$ cat config.mk
export PLATFORM = ihp-sg13g2
export DESIGN_NAME = serial_mag_comparator
export DESIGN_NICKNAME = d
export VERILOG_FILES = /design/src/rtl/serial_mag_comparator.sv
export SDC_FILE = /design/constraint.sdc
export NUM_CORES = 1
export LEC_CHECK = 0
export ABC_AREA = 1
export BUFFER_PORTS_ARGS = -buffer_cell sg13g2_buf_4
export CELL_PAD_IN_SITES_DETAIL_PLACEMENT = 0
export CELL_PAD_IN_SITES_GLOBAL_PLACEMENT = 1
export CORE_UTILIZATION = 47
export CTS_CLUSTER_SIZE = 5
export DETAILED_ROUTE_END_ITERATION = 10
export HOLD_SLACK_MARGIN = 0.15
export PLACE_DENSITY = 0.9
export SLEW_MARGIN = 20
export SYNTH_ARGS = -nofsm -noshare
export SYNTH_HDL_FRONTEND = slang
export SYNTH_SLANG_ARGS = --single-unit
$ cat constraint.sdc
create_clock -name clk -period 2.6 [get_ports clk]
set_input_delay 0.52 -clock clk [delete_from_list [all_inputs] [get_ports clk]]
set_output_delay 0.52 -clock clk [all_outputs]
set_load 0.05 [all_outputs]
$ cat src/rtl/serial_mag_comparator.sv
`default_nettype none
// +----------------------------------------------------------------------------+
// | serial_mag_comparator                                                      |
// | Bit-serial unsigned magnitude comparator, MSB-first, one bit per clock.   |
// | Rev 1.0                                                                    |
// +----------------------------------------------------------------------------+
module serial_mag_comparator #(
  parameter int WIDTH = 8,
  parameter int CNT_W = $clog2(WIDTH)
) (
  input  logic             clk,
  input  logic             rst_n,
  input  logic             start,
  input  logic [WIDTH-1:0] a_in,
  input  logic [WIDTH-1:0] b_in,
  output logic             busy,
  output logic             done,
  output logic             a_lt_b,
  output logic             a_eq_b,
  output logic             a_gt_b
);

  localparam logic [CNT_W-1:0] C_CNT_MAX = CNT_W'(WIDTH - 1);

  typedef enum logic [1:0] {
    IDLE = 2'd0,
    RUN  = 2'd1,
    DONE = 2'd2
  } state_t;

  state_t           r_state;
  state_t           w_state_nxt;
  logic [CNT_W-1:0] r_cnt;
  logic [WIDTH-1:0] r_a;
  logic [WIDTH-1:0] r_b;
  logic             r_g;
  logic             r_e;
  logic             r_lt;
  logic             r_eq;
  logic             r_gt;
  logic             w_bit_a;
  logic             w_bit_b;
  logic             w_g_nxt;
  logic             w_e_nxt;
  logic             w_last_bit;

  // One step of the comparator cell on the bit currently selected by the counter.
  assign w_bit_a    = r_a[r_cnt];
  assign w_bit_b    = r_b[r_cnt];
  assign w_g_nxt    = r_g | (~w_bit_a & w_bit_b & r_e);
  assign w_e_nxt    = r_e & ~(w_bit_a ^ w_bit_b);
  assign w_last_bit = (r_cnt == '0);

  always_comb begin
    w_state_nxt = r_state;
    case (r_state)
      IDLE:    if (start) w_state_nxt = RUN;
      RUN:     if (w_last_bit) w_state_nxt = DONE;
      DONE:    w_state_nxt = IDLE;
      default: w_state_nxt = IDLE;
    endcase
  end

  always_ff @(posedge clk or negedge rst_n) begin
    if (!rst_n) begin
      r_state <= IDLE;
    end else begin
      r_state <= w_state_nxt;
    end
  end

  // Flags are loaded on the edge that evaluates bit 0 so they are valid with done.
  always_ff @(posedge clk or negedge rst_n) begin
    if (!rst_n) begin
      r_cnt <= C_CNT_MAX;
      r_a   <= '0;
      r_b   <= '0;
      r_g   <= 1'b0;
      r_e   <= 1'b1;
      r_lt  <= 1'b0;
      r_eq  <= 1'b0;
      r_gt  <= 1'b0;
    end else begin
      case (r_state)
        IDLE: begin
          if (start) begin
            r_a   <= a_in;
            r_b   <= b_in;
            r_g   <= 1'b0;
            r_e   <= 1'b1;
            r_cnt <= C_CNT_MAX;
            r_lt  <= 1'b0;
            r_eq  <= 1'b0;
            r_gt  <= 1'b0;
          end
        end
        RUN: begin
          r_g <= w_g_nxt;
          r_e <= w_e_nxt;
          if (w_last_bit) begin
            r_lt <= w_g_nxt;
            r_eq <= w_e_nxt;
            r_gt <= ~w_g_nxt & ~w_e_nxt;
          end else begin
            r_cnt <= r_cnt - 1'b1;
          end
        end
        default: ;
      endcase
    end
  end

  assign busy   = (r_state == RUN);
  assign done   = (r_state == DONE);
  assign a_lt_b = r_lt;
  assign a_eq_b = r_eq;
  assign a_gt_b = r_gt;

endmodule
`default_nettype wire

## Word-level counts from Yosys, hierarchy flattened

Index checks and enable logic that the tools add are counted.
Widths: inputs -> output; s select.

| storage, ports and cells | value |
|---|---|
| register bits after elaboration | 26 |
| input port bits | 19 |
| output and inout bits | 5 |
| word-level logic and storage cells | 54 |

| operators by class | value |
|---|---|
| add/sub/neg operators | 1 |
| order comparisons | 1 |
| equal/unequal tests | 5 |
| muxes and demuxes | 20 |
| bitwise operators | 10 |
| reductions and logical operators | 8 |

Operators with widths:

| kind | number |
|---|---|
| $pmux 1 s2 | 5 |
| $mux 1 | 7 |
| $bmux 1 s3 | 2 |
| $mux 3 | 2 |
| $pmux 3 s2 | 1 |
| $reduce_and 2->1 | 3 |
| $reduce_and 3->1 | 2 |
| $and 1x1->1 | 4 |
| $lt 3x4->1 const B | 1 |
| $mux 2 | 2 |
| $ne 2x2->1 const B | 2 |
| $not 1->1 | 4 |
| $pmux 2 s2 | 1 |
| $logic_not 3->1 | 1 |
| $sub 3x1->3 const B | 1 |
| $eq 2x1->1 const B | 1 |
| $eq 2x2->1 const B | 1 |
| $logic_not 2->1 | 1 |
| $ne 2x1->1 const B | 1 |
| $reduce_bool 2->1 | 1 |
| $or 1x1->1 | 1 |
| $xor 1x1->1 | 1 |

## Logic depth before layout (Yosys ltp)

Gate-level depths: netlist of the first run.

| logic depth | value |
|---|---|
| depth after elaboration | 10 |
| depth in mapped cells | 12 |
| mapped depth without buffers | 12 |

## Worst setup path after synthesis of the first run

No wires, ideal clock.

| path | value |
|---|---|
| path type | input to register |
| start | input start |
| end | register r_a[4] |
| setup time | 0.122 ns |
| arrival time | 1.057 ns |
| required time | 2.478 ns |
| setup slack | 1.421 ns |
| cell stages on the path | 5 |
| buffers on the path | 2 |
| cell sequence | inv_1 nor3_1 buf_2 buf_2 mux2_1 |

| between the ends | value |
|---|---|
| longest elaborated chain between the ends | 1 |

Ends and longest elaborated chain:

| what | RTL line | text |
|---|---|---|
| from (decl) | 13 | `input logic start,` |
| $reduce_and 2->1 (no source line) | -- |  |
| to (signal assigned) | 87 | `r_a <= a_in;` |
| to (decl) | 34 | `logic [WIDTH-1:0] r_a;` |

Every way passes these cells.
A chain may end at the register's enable or synchronous reset.

## Worst setup path after layout of the first run

| path | value |
|---|---|
| start | input start |
| end | register r_b[4] |

| between the ends | value |
|---|---|
| longest elaborated chain between the ends | 1 |

Ends and longest elaborated chain:

| what | RTL line | text |
|---|---|---|
| $reduce_and 2->1 (no source line) | -- |  |
| to (signal assigned) | 88 | `r_b <= b_in;` |
| to (decl) | 35 | `logic [WIDTH-1:0] r_b;` |

Every way passes these cells.

==> results.tsv, run 1 <==
stage	metric	value	unit
placement	dp_slack	0.958	ns
power_and_ir_drop	power	1.66	mW
setup_path	cp.required	2.68	ns
die	nWellTaps	0	
finish	final_cells	183	
die	fp.dieH	106	um
finish	syn_to_final_growth	17.5	%
synth	synth_nets	166	
clock_tree	cts_hold_buf	0	
setup_path	rrSetupSlack	1.26	ns
route	vias	980	
clock_tree	cts_tree	done	
clock_tree	cts_resized	0	
global_route	grt_overflow	0	
synth	synth_area	2390	um^2
finish	post-route-cell-area	2810	um^2
setup_path	crit_path_max_incr_delay	0.40	ns
timing	maxSlewViolCount	0	
clock_tree	clk_latency	0.19	ns
finish	fin_nets	202	
placement	placed_cells	176	
finish	multi_input_area	918	um^2
placement	dp_hpwl	3060	um
die	die-area	11300	um^2
power_and_ir_drop	power_density	592	nW/um^2
global_route	antenna_found_initial	0	
synth	yosys_warnings	1	
timing	setup_ws	1.21	ns
worst_hold_path	hold_path.class	flip-flop to flip-flop	
setup_path	slowest_stage	nor3_1	
die	die_w	106	um
status	status	complete, no violations	
timing	max-slew-margin-rel	79.4	%
clock_tree	cts_setup_buffers	0	
global_route	grt_pass1_vias	1026	
clock_tree	cts_max_path_buffers	2	
setup_path	crit_chain	buf_4 -> inv_1 -> nor3_1 -> buf_1 -> mux2_1	
timing	tns	0	ns
placement	gp_congestion	0.492	
timing	skew	0.00370	ns
finish	antenna_cells	0	
clock_tree	path_clk_slew	0.04	ns
finish	ff_latch_area	1270	um^2
die	start_util	49.5	%
die	core-area	4830	um^2
clock_tree	htreeDepth	2	
placement	place_area	2730	um^2
route	avgRoutedWirePerCell	20.6	um
timing	hold_viol_final	0	
setup_path	crit_type	primary input to flip-flop	
timing	drv_fanout	0	
route	dr.pass1.iters	4	
synth	post_synth_num_cell_types	20	
timing	finalSetupViolations	0	
timing	max_slew.worst_pin.slew	0.516	ns
synth	ys_seq_area_share	53.2	%
route	viasPerCell	5.36	
finish	fillers	280	
synth	synth_seq_cells	26	
timing	rsz0062_at_grt	false	
clock_tree	clock-sinks	26	
timing	fmax	0.718	GHz
die	io_pins	24	
setup_path	start_kind	primary input	
route	drc	0	
synth	synthFlopType	dfrbpq_1	
clock_tree	cts_buffers	5	
global_route	grt_first_pass_wirelength	6240	um
global_route	grt_max_degree	9	
placement	portBuffers	23	
die	placementRows	18	
power_and_ir_drop	ir_drop	3.58	mV
finish	drive_above_1_share	30.6	%
synth	synth_cells	147	
synth	synth.avg_cell_area	16.3	um^2
setup_path	cp-end-kind	flip-flop	
global_route	gr-usage-all-layers	5.16	%
setup_path	cp_max_fo	8	
route	drt_iter0_drc	46	
job	maxCapViolCount	0	
setup_path	cp.arrival	1.47	ns
route	drt_wl_total	3770	um
timing	post-route-min-period	1.39	ns
timing	fin_crit_sh	53.6	%
power_and_ir_drop	p_leak	140	nW
route	postRouteAntennaNets	0	
clock_tree	clockRootBuffer	buf_4	
cell usage after synthesis (2+ instances only):
| cell | count | area, um^2 |
|---|---|---|
| dfrbpq_1 | 26 | 1270 |
| o21ai_1 | 15 | 136 |
| buf_2 | 2 | 18.1 |
| inv_2 | 6 | 43.5 |
| a21oi_1 | 4 | 36.3 |
| nand3_1 | 6 | 54.4 |
| nand2_1 | 31 | 225 |
| nor2_2 | 2 | 21.8 |
| nand2_2 | 15 | 163 |
| inv_1 | 14 | 76.2 |
| nor2b_1 | 3 | 27.2 |
| nand2b_1 | 2 | 18.1 |
| mux2_1 | 7 | 127 |
| nor2_1 | 6 | 43.5 |
| a21oi_2 | 3 | 43.5 |
sequential cells by signal, indices dropped and copies added, names as in the netlist:
name / flops
r_state: 2
r_g: 1
a_gt_b: 1
r_e: 1
r_b: 8
r_cnt: 3
r_a: 8
a_eq_b: 1
a_lt_b: 1
critical path, delay by kind of cell:
family	cells	cell delay, ns
multiplexers	1	0.19
AND/OR/NAND/NOR	1	0.40
buffers and inverters	3	0.36
per-layer routing:
layer   routed length, um  track usage [%]  up-vias
Metal4                 89                0        0
Metal1                  -                -      554
Metal5                  0                0        -
Metal2               2060             13.1      415
Metal3               1620             8.11       11
cell type report:
cell class                      count  area share [%]
Clock buffer                        5            2.58
Clock inverter                      2           0.387
Sequential cell                    26            45.3
Multi-Input combinational cell     96            32.6
Inverter                           21            4.65
Timing Repair Buffer               33            14.5
cell families (layout without fill, tap and decap cells):
| group | after synthesis | after routing | share of synthesized area, % |
|---|---|---|---|
| buffers and inverters | 25 | 61 | 8.42 |
| DFF | 26 | 26 | 53.2 |
| muxes | 7 | 7 | 5.31 |
| and+or+nand+nor | 67 | 67 | 24.0 |
| AOI/OAI and AO/OA | 22 | 22 | 9.02 |
through the flow:
step / util (%) / hold slack (ns)
after floorplan: - / 0.273
after global placement: 56.5 / 0.288
after detailed placement: 56.5 / 0.294
after CTS: 58.2 / 0.309
after global routing: 58.2 / 0.321
final: 58.2 / 0.305
power breakdown:
part / internal [mW] / switching (mW)
clock: 0.0734 / 0.0825
combinational: 0.260 / 0.373
sequential: 0.807 / 0.0679
total: 1.14 / 0.524
placed cells by master, fill, tap and decap left out:
master    instances
nand2_1          31
inv_2             6
buf_1            10
inv_1            16
nand3_1           6
nand2b_1          2
nor2b_2           1
buf_4            28
inv_4             1
a21oi_1           4
nor2b_1           3
a21oi_2           3
nor2_1            6
o21ai_1          15
nor2_2            2
mux2_1            7
nor3_1            1
nand2_2          15
dfrbpq_1         26
worst paths after layout:
check	start	to	cells after the start
setup reg to reg	r_cnt[2]$_DFFE_PN1P_	a_eq_b$_DFFE_PN0P_	11
setup / recovery	start	r_b[4]$_DFFE_PN0P_	5
hold / removal	a_gt_b$_DFFE_PN0P_	a_gt_b$_DFFE_PN0P_	2
min in group asynchronous	rst_n	r_e$_DFFE_PN1P_	1
max in group asynchronous	rst_n	r_b[3]$_DFFE_PN0P_	3
hold reg to reg	a_gt_b$_DFFE_PN0P_	a_gt_b$_DFFE_PN0P_	2
Power figures use the tool's default switching activity.
==> run 2, diff against run 1 <==
- CORE_ASPECT_RATIO: unset -> 0.75
- CORE_UTILIZATION: 47 -> 40
- PLACE_DENSITY: 0.9 -> 0.82
- clock period: 2.6 -> 1.2 ns (I/O delays scaled with it)
==> results.tsv, run 2 (same netlist as run 1, synthesis figures left out) <==
stage	metric	value	unit	change
timing	fin_crit_sh	89.2	%	
setup_path	rr_worst_depth	10		-1
worst_hold_path	worstHoldEndpoint	r_a[3]$_DFFE_PN0P_		
route	avgRoutedWirePerCell	20.3	um	-1.4%
setup_path	crit_type	flip-flop to flip-flop		
timing	fmax	0.934	GHz	
global_route	antenna_found_initial	0		unchanged
global_route	grt_max_degree	9		unchanged
power_and_ir_drop	power_density	1270	nW/um^2	+120%
route	viasPerCell	5.43		+1.4%
job	maxCapViolCount	0		unchanged
worst_hold_path	hold_path.class	primary input to flip-flop		
clock_tree	path_clk_slew	0.05	ns	about the same
timing	rsz0062_at_grt	false		
clock_tree	cts_max_path_buffers	2		unchanged
setup_path	cp.arrival	1.15	ns	-0.32 ns
setup_path	crit_path_max_incr_delay	0.29	ns	-0.11 ns
finish	fin_nets	205		+1.5%
timing	hold_viol_final	0		unchanged
clock_tree	clockRootBuffer	buf_4		
die	placementRows	17		-1
power_and_ir_drop	ir_drop	8.78	mV	+150%
setup_path	crit_buf_inv	1		-2
setup_path	cp_max_fo	8		unchanged
route	drt_iter0_drc	33		-28%
timing	maxSlewViolCount	0		unchanged
route	dr.pass1.iters	4		unchanged
finish	fillers	330		+18%
clock_tree	cts_buffers	5		unchanged
setup_path	cp-end-kind	flip-flop		
placement	gp_congestion	0.476		-3.2%
finish	syn_to_final_growth	20.2	%	
global_route	grt_first_pass_wirelength	6610	um	+6.0%
finish	layout_common_cells	nand2_1, buf_4, dfrbpq_1		
timing	post-route-min-period	1.07	ns	
setup_path	r2r_end	a_gt_b$_DFFE_PN0P_		
setup_path	crit_family	simple AND/OR/NAND/NOR gates		
setup_path	slowest_stage	dfrbpq_1		
timing	skew	0.00219	ns	-0.00151 ns
die	die-area	12700	um^2	+12%
route	drc	0		unchanged
finish	reg_top3	r_a: 8 flops, r_b: 8 flops, r_cnt: 3 flops		
timing	finalSetupViolations	0		unchanged
setup_path	cp.required	1.28	ns	-1.40 ns
clock_tree	cts_hold_buf	0		unchanged
status	status	complete, no violations		
worst_hold_path	min_from	a_in[3]		
finish	final_cells	186		+1.6%
route	postRouteAntennaNets	0		unchanged
power_and_ir_drop	p_leak	196	nW	+40%
global_route	grt_pass1_vias	1121		+9.3%
die	core-area	5710	um^2	+18%
global_route	grt_overflow	0		unchanged
placement	dp_hpwl	3060	um	about the same
timing	drv_fanout	0		unchanged
global_route	gr-usage-all-layers	4.63	%	-0.53 points
finish	antenna_cells	0		unchanged
setup_path	rrSetupSlack	0.13	ns	-1.13 ns
placement	placed_cells	179		+1.7%
timing	max-slew-margin-rel	88.0	%	+8.6 points
finish	final_common_cell	nand2_1		
setup_path	crit_chain	nand2_2 -> inv_2 -> nand2_2 -> nand2_2 -> nand2b_1 -> nand2_2 -> nor2b_2 -> nor2b_1 -> nand2_1 -> nand2_1		
finish	multi_input_area	918	um^2	unchanged
setup_path	crit_top_cell	nand2_2		
clock_tree	clock-sinks	26		unchanged
clock_tree	cts_tree	done		
placement	portBuffers	23		unchanged
die	io_pins	24		unchanged
route	drt_wl_total	3780	um	+0.27%
timing	max_slew.worst_pin.slew	0.301	ns	-0.215 ns
setup_path	r2r_start	r_cnt[0]$_DFFE_PN1P_		
clock_tree	clk_latency	0.19	ns	about the same
timing	tns	0	ns	unchanged
finish	ff_latch_area	1280	um^2	+0.14%
die	nWellTaps	0		unchanged
clock_tree	htreeDepth	2		unchanged
die	start_util	41.9	%	-7.6 points
die	fp.dieH	102	um	-4.1%
worst_hold_path	hold_depth	3		+1
setup_path	start_kind	flip-flop		
route	vias	1010		+3.1%
finish	drive_above_1_share	32.3	%	+1.7 points
die	die_w	124	um	+17%
-- run 2: how the worst max path moves through the flow --
stage | startpoint | cells after the start | endpoint | slack, ns
5_1_grt | r_cnt[0]$_DFFE_PN1P_ | 10 | a_gt_b$_DFFE_PN0P_ | 0.02
6_report | r_cnt[0]$_DFFE_PN1P_ | 10 | a_gt_b$_DFFE_PN0P_ | 0.13
4_1_cts | r_cnt[2]$_DFFE_PN1P_ | 12 | a_gt_b$_DFFE_PN0P_ | 0.1
3_3_place_gp | start | 7 | r_b[3]$_DFFE_PN0P_ | 0.11
3_5_place_dp | start | 7 | r_b[3]$_DFFE_PN0P_ | 0.08
2_1_floorplan | r_cnt[2]$_DFFE_PN1P_ | 12 | a_gt_b$_DFFE_PN0P_ | 0.24
-- run 2: where the power goes --
part	internal, mW	switching [mW]
clock network	0.159	0.176
logic	0.616	0.816
registers	1.75	0.146
total	2.53	1.14
-- run 2: layout make-up --
cell class	instances	area share [%]
Sequential cell	26	44.4
Multi-Input combinational cell	96	31.9
Timing Repair Buffer	36	16.3
Inverter	21	4.54
Clock buffer	5	2.52
Clock inverter	2	0.379
-- run 2: stage by stage --
stage	total power [mW]	util [%]	hold WS (ns)	cell area, um^2	setup WS (ns)
after floorplan	2.99	-	0.273	2390	0.242
after global placement	3.32	48.9	0.283	2790	0.106
after detailed placement	3.35	48.9	0.285	2790	0.0841
after CTS	3.69	50.4	0.193	2870	0.0961
after global routing	3.94	50.4	0.192	2880	0.0170
final	3.67	50.4	0.201	2880	0.130
-- run 2: what timing repair did --
| item | 4_1_cts | 5_1_grt |
|---|---|---|
| setup endpoints to repair | 0 | 1 |
| setup buffers | 0 | 0 |
| resized for setup | 0 | 1 |
-- run 2: tightest hold or removal path, cell delays in order --
cell and delay (ns):
buf_4 0.06, nand2_1 0.03, o21ai_1 0.04
-- run 2: metal layers --
metal | vias to the layer above | global-route usage (%) | wire length [um]
Metal4 | 0 | 0 | 44
Metal1 | 567 | - | -
Metal5 | - | 0 | 0
Metal2 | 437 | 11.3 | 1960
Metal3 | 6 | 7.66 | 1770
==> run 3, diff against run 2 <==
- CTS_CLUSTER_SIZE: 5 -> unset
- REMOVE_ABC_BUFFERS: unset -> 1
==> results.tsv, run 3 (same netlist as run 1, synthesis figures left out) <==
stage	metric	value	unit	change
clock_tree	clockRootBuffer	buf_4		
setup_path	crit_top_cell	nand2_1		
power_and_ir_drop	power_density	1280	nW/um^2	+0.14%
timing	finalSetupViolations	0		unchanged
route	metal4WireLength	83	um	+89%
route	viasPerCell	5.33		-1.9%
clock_tree	clk_latency	0.19	ns	about the same
power_and_ir_drop	power_frac_comb	37.8	%	-1.3 points
setup_path	startpoint	r_cnt[2]$_DFFE_PN1P_		
placement	place_area	2740	um^2	-1.8%
global_route	grt_max_degree	9		unchanged
route	vias	980		-3.0%
die	core-area	5710	um^2	unchanged
setup_path	cp-end-kind	flip-flop		
clock_tree	htreeDepth	2		unchanged
placement	placed_cells	177		-1.1%
clock_tree	path_clk_slew	0.05	ns	about the same
status	status	complete, no violations		
clock_tree	cts_setup_buffers	0		unchanged
power_and_ir_drop	p_sw	1.12	mW	-1.3%
timing	max_slew.worst_pin.slew	0.212	ns	-0.0887 ns
die	start_util	41.9	%	unchanged
timing	skew	0.00116	ns	-0.00104 ns
power_and_ir_drop	seqPwrFrac	52.8	%	+1.0 points
clock_tree	cts_max_path_buffers	2		unchanged
power_and_ir_drop	swShare	31.1	%	+0.093 points
worst_hold_path	hold_path.class	primary input to flip-flop		
route	postRouteAntennaNets	0		unchanged
clock_tree	clock-sinks	26		unchanged
timing	whs	0.206	ns	+0.00484 ns
setup_path	cp.required	1.26	ns	-0.02 ns
timing	hold_viol_final	0		unchanged
finish	syn_to_final_growth	18.1	%	
finish	final_cells	184		-1.1%
route	wl_metal2	1990	um	+1.4%
placement	portBuffers	23		unchanged
timing	fin_crit_sh	87.8	%	-1.4 points
power_and_ir_drop	power.share.clock	9.5	%	+0.4 points
setup_path	crit_type	flip-flop to flip-flop		
finish	fin_nets	203		-0.98%
global_route	grt_first_pass_wirelength	6520	um	-1.4%
power_and_ir_drop	ir_drop	13.4	mV	+52%
timing	drv_fanout	0		unchanged
timing	fmax	0.950	GHz	+1.6%
die	die-area	12700	um^2	unchanged
worst_hold_path	min_from	a_in[2]		
die	nWellTaps	0		unchanged
timing	maxSlewViolCount	0		unchanged
power_and_ir_drop	p_int	2.48	mW	-1.7%
power_and_ir_drop	power	3.61	mW	-1.6%
job	maxCapViolCount	0		unchanged
finish	post-route-cell-area	2830	um^2	-1.7%
finish	reg_top3	r_a: 8 flops, r_b: 8 flops, r_cnt: 3 flops		
global_route	gr-usage-all-layers	4.55	%	-0.088 points
route	drt_wl_total	3710	um	-1.9%
setup_path	crit_path_max_incr_delay	0.23	ns	-0.06 ns
die	fp.dieH	102	um	unchanged
setup_path	r2r_start	r_cnt[2]$_DFFE_PN1P_		
clock_tree	cts_tree	done		
die	io_pins	24		unchanged
timing	rsz0062_at_grt	false		
clock_tree	cts_resized	0		unchanged
route	drt_iter0_drc	74		+120%
placement	dp_hpwl	3020	um	-1.3%
clock_tree	cts_hold_buf	0		unchanged
clock_tree	cts_buffers	5		unchanged
finish	final_common_cell	nand2_1		
route	drc	0		unchanged
setup_path	start_kind	flip-flop		
route	dr_wl_metal3	1630	um	-7.7%
setup_path	cp_max_fo	6		-2
route	dr.pass1.iters	4		unchanged
finish	antenna_cells	0		unchanged
timing	max-slew-margin-rel	91.5	%	+3.5 points
route	avgRoutedWirePerCell	20.1	um	-0.84%
finish	drive_above_1_share	32.6	%	+0.35 points
finish	fillers	333		+0.91%
die	die_w	124	um	unchanged
setup_path	cp.arrival	1.12	ns	-0.03 ns
global_route	grt_overflow	0		unchanged
die	placementRows	17		unchanged
power_and_ir_drop	p_leak	197	nW	+0.25%
setup_path	crit_chain	buf_1 -> nor2_1 -> nor2_1 -> nand2_1 -> nand2_2 -> nand2_1 -> nand2b_1 -> nand2_2 -> nor2b_2 -> inv_2 -> nand2_1 -> o21ai_1		
timing	post-route-min-period	1.05	ns	-0.0172 ns
setup_path	slowest_stage	dfrbpq_2		
finish	layout_common_cells	nand2_1, buf_4, dfrbpq_1		
placement	gp_congestion	0.478		+0.40%
global_route	grt_pass1_vias	1109		-1.1%
global_route	antenna_found_initial	0		unchanged
[run 3: power groups by stage]
stage / registers [mW] / logic, mW / clock network (mW)
floorplan: 1.97 / 0.954 / 0
global placement: 1.91 / 1.35 / 0
detailed placement: 1.92 / 1.37 / 0
CTS: 1.91 / 1.37 / 0.357
global route: 1.94 / 1.55 / 0.385
finish: 1.90 / 1.36 / 0.342
[run 3: path summary, 6_finish.rpt]
| kind | to | slack [ns] | depth (start not counted) |
|---|---|---|---|
| setup / recovery | r_e$_DFFE_PN1P_ | 0.15 | 12 |
| hold / removal | r_a[2]$_DFFE_PN0P_ | 0.21 | 3 |
| setup reg to reg | r_e$_DFFE_PN1P_ | 0.15 | 12 |
| hold reg to reg | a_gt_b$_DFFE_PN0P_ | 0.30 | 2 |
| max in group asynchronous | r_b[5]$_DFFE_PN0P_ | 0.67 | 2 |
| min in group asynchronous | a_eq_b$_DFFE_PN0P_ | 0.26 | 1 |
[run 3: layer usage]
layer | track usage, % | part of all wire [%]
Metal5 | 0 | 0
Metal4 | 0 | 2.2
Metal3 | 7.05 | 44
Metal2 | 11.7 | 54
[run 3: area by class of cell]
type,instances,area (um^2),share of cell area (%)
multi-input cells,96,918,32.5
inverters,21,131,4.62
flip-flops and latches,26,1280,45.1
clock buffers,5,72.6,2.57
clock inverters,2,10.9,0.385
repair buffers,34,419,14.8
[run 3: worst max-delay path, delay by kind of cell (launching register included)]
kind                   cells  cell delay, ns
and+or+nand+nor            9            0.51
DFF                        1            0.23
buffers and inverters      2            0.15
AOI/OAI and AO/OA          1            0.04
[run 3: per-stage QoR]
step           setup WS (ns)  setup TNS, ns  utilization [%]
3_3_place_gp           0.138              0             48.0
5_1_grt               0.0166              0             49.5
2_1_floorplan         -0.439          -7.78                -
6_report               0.147              0             49.5
4_1_cts               0.0869              0             49.5
3_5_place_dp           0.110              0             48.0
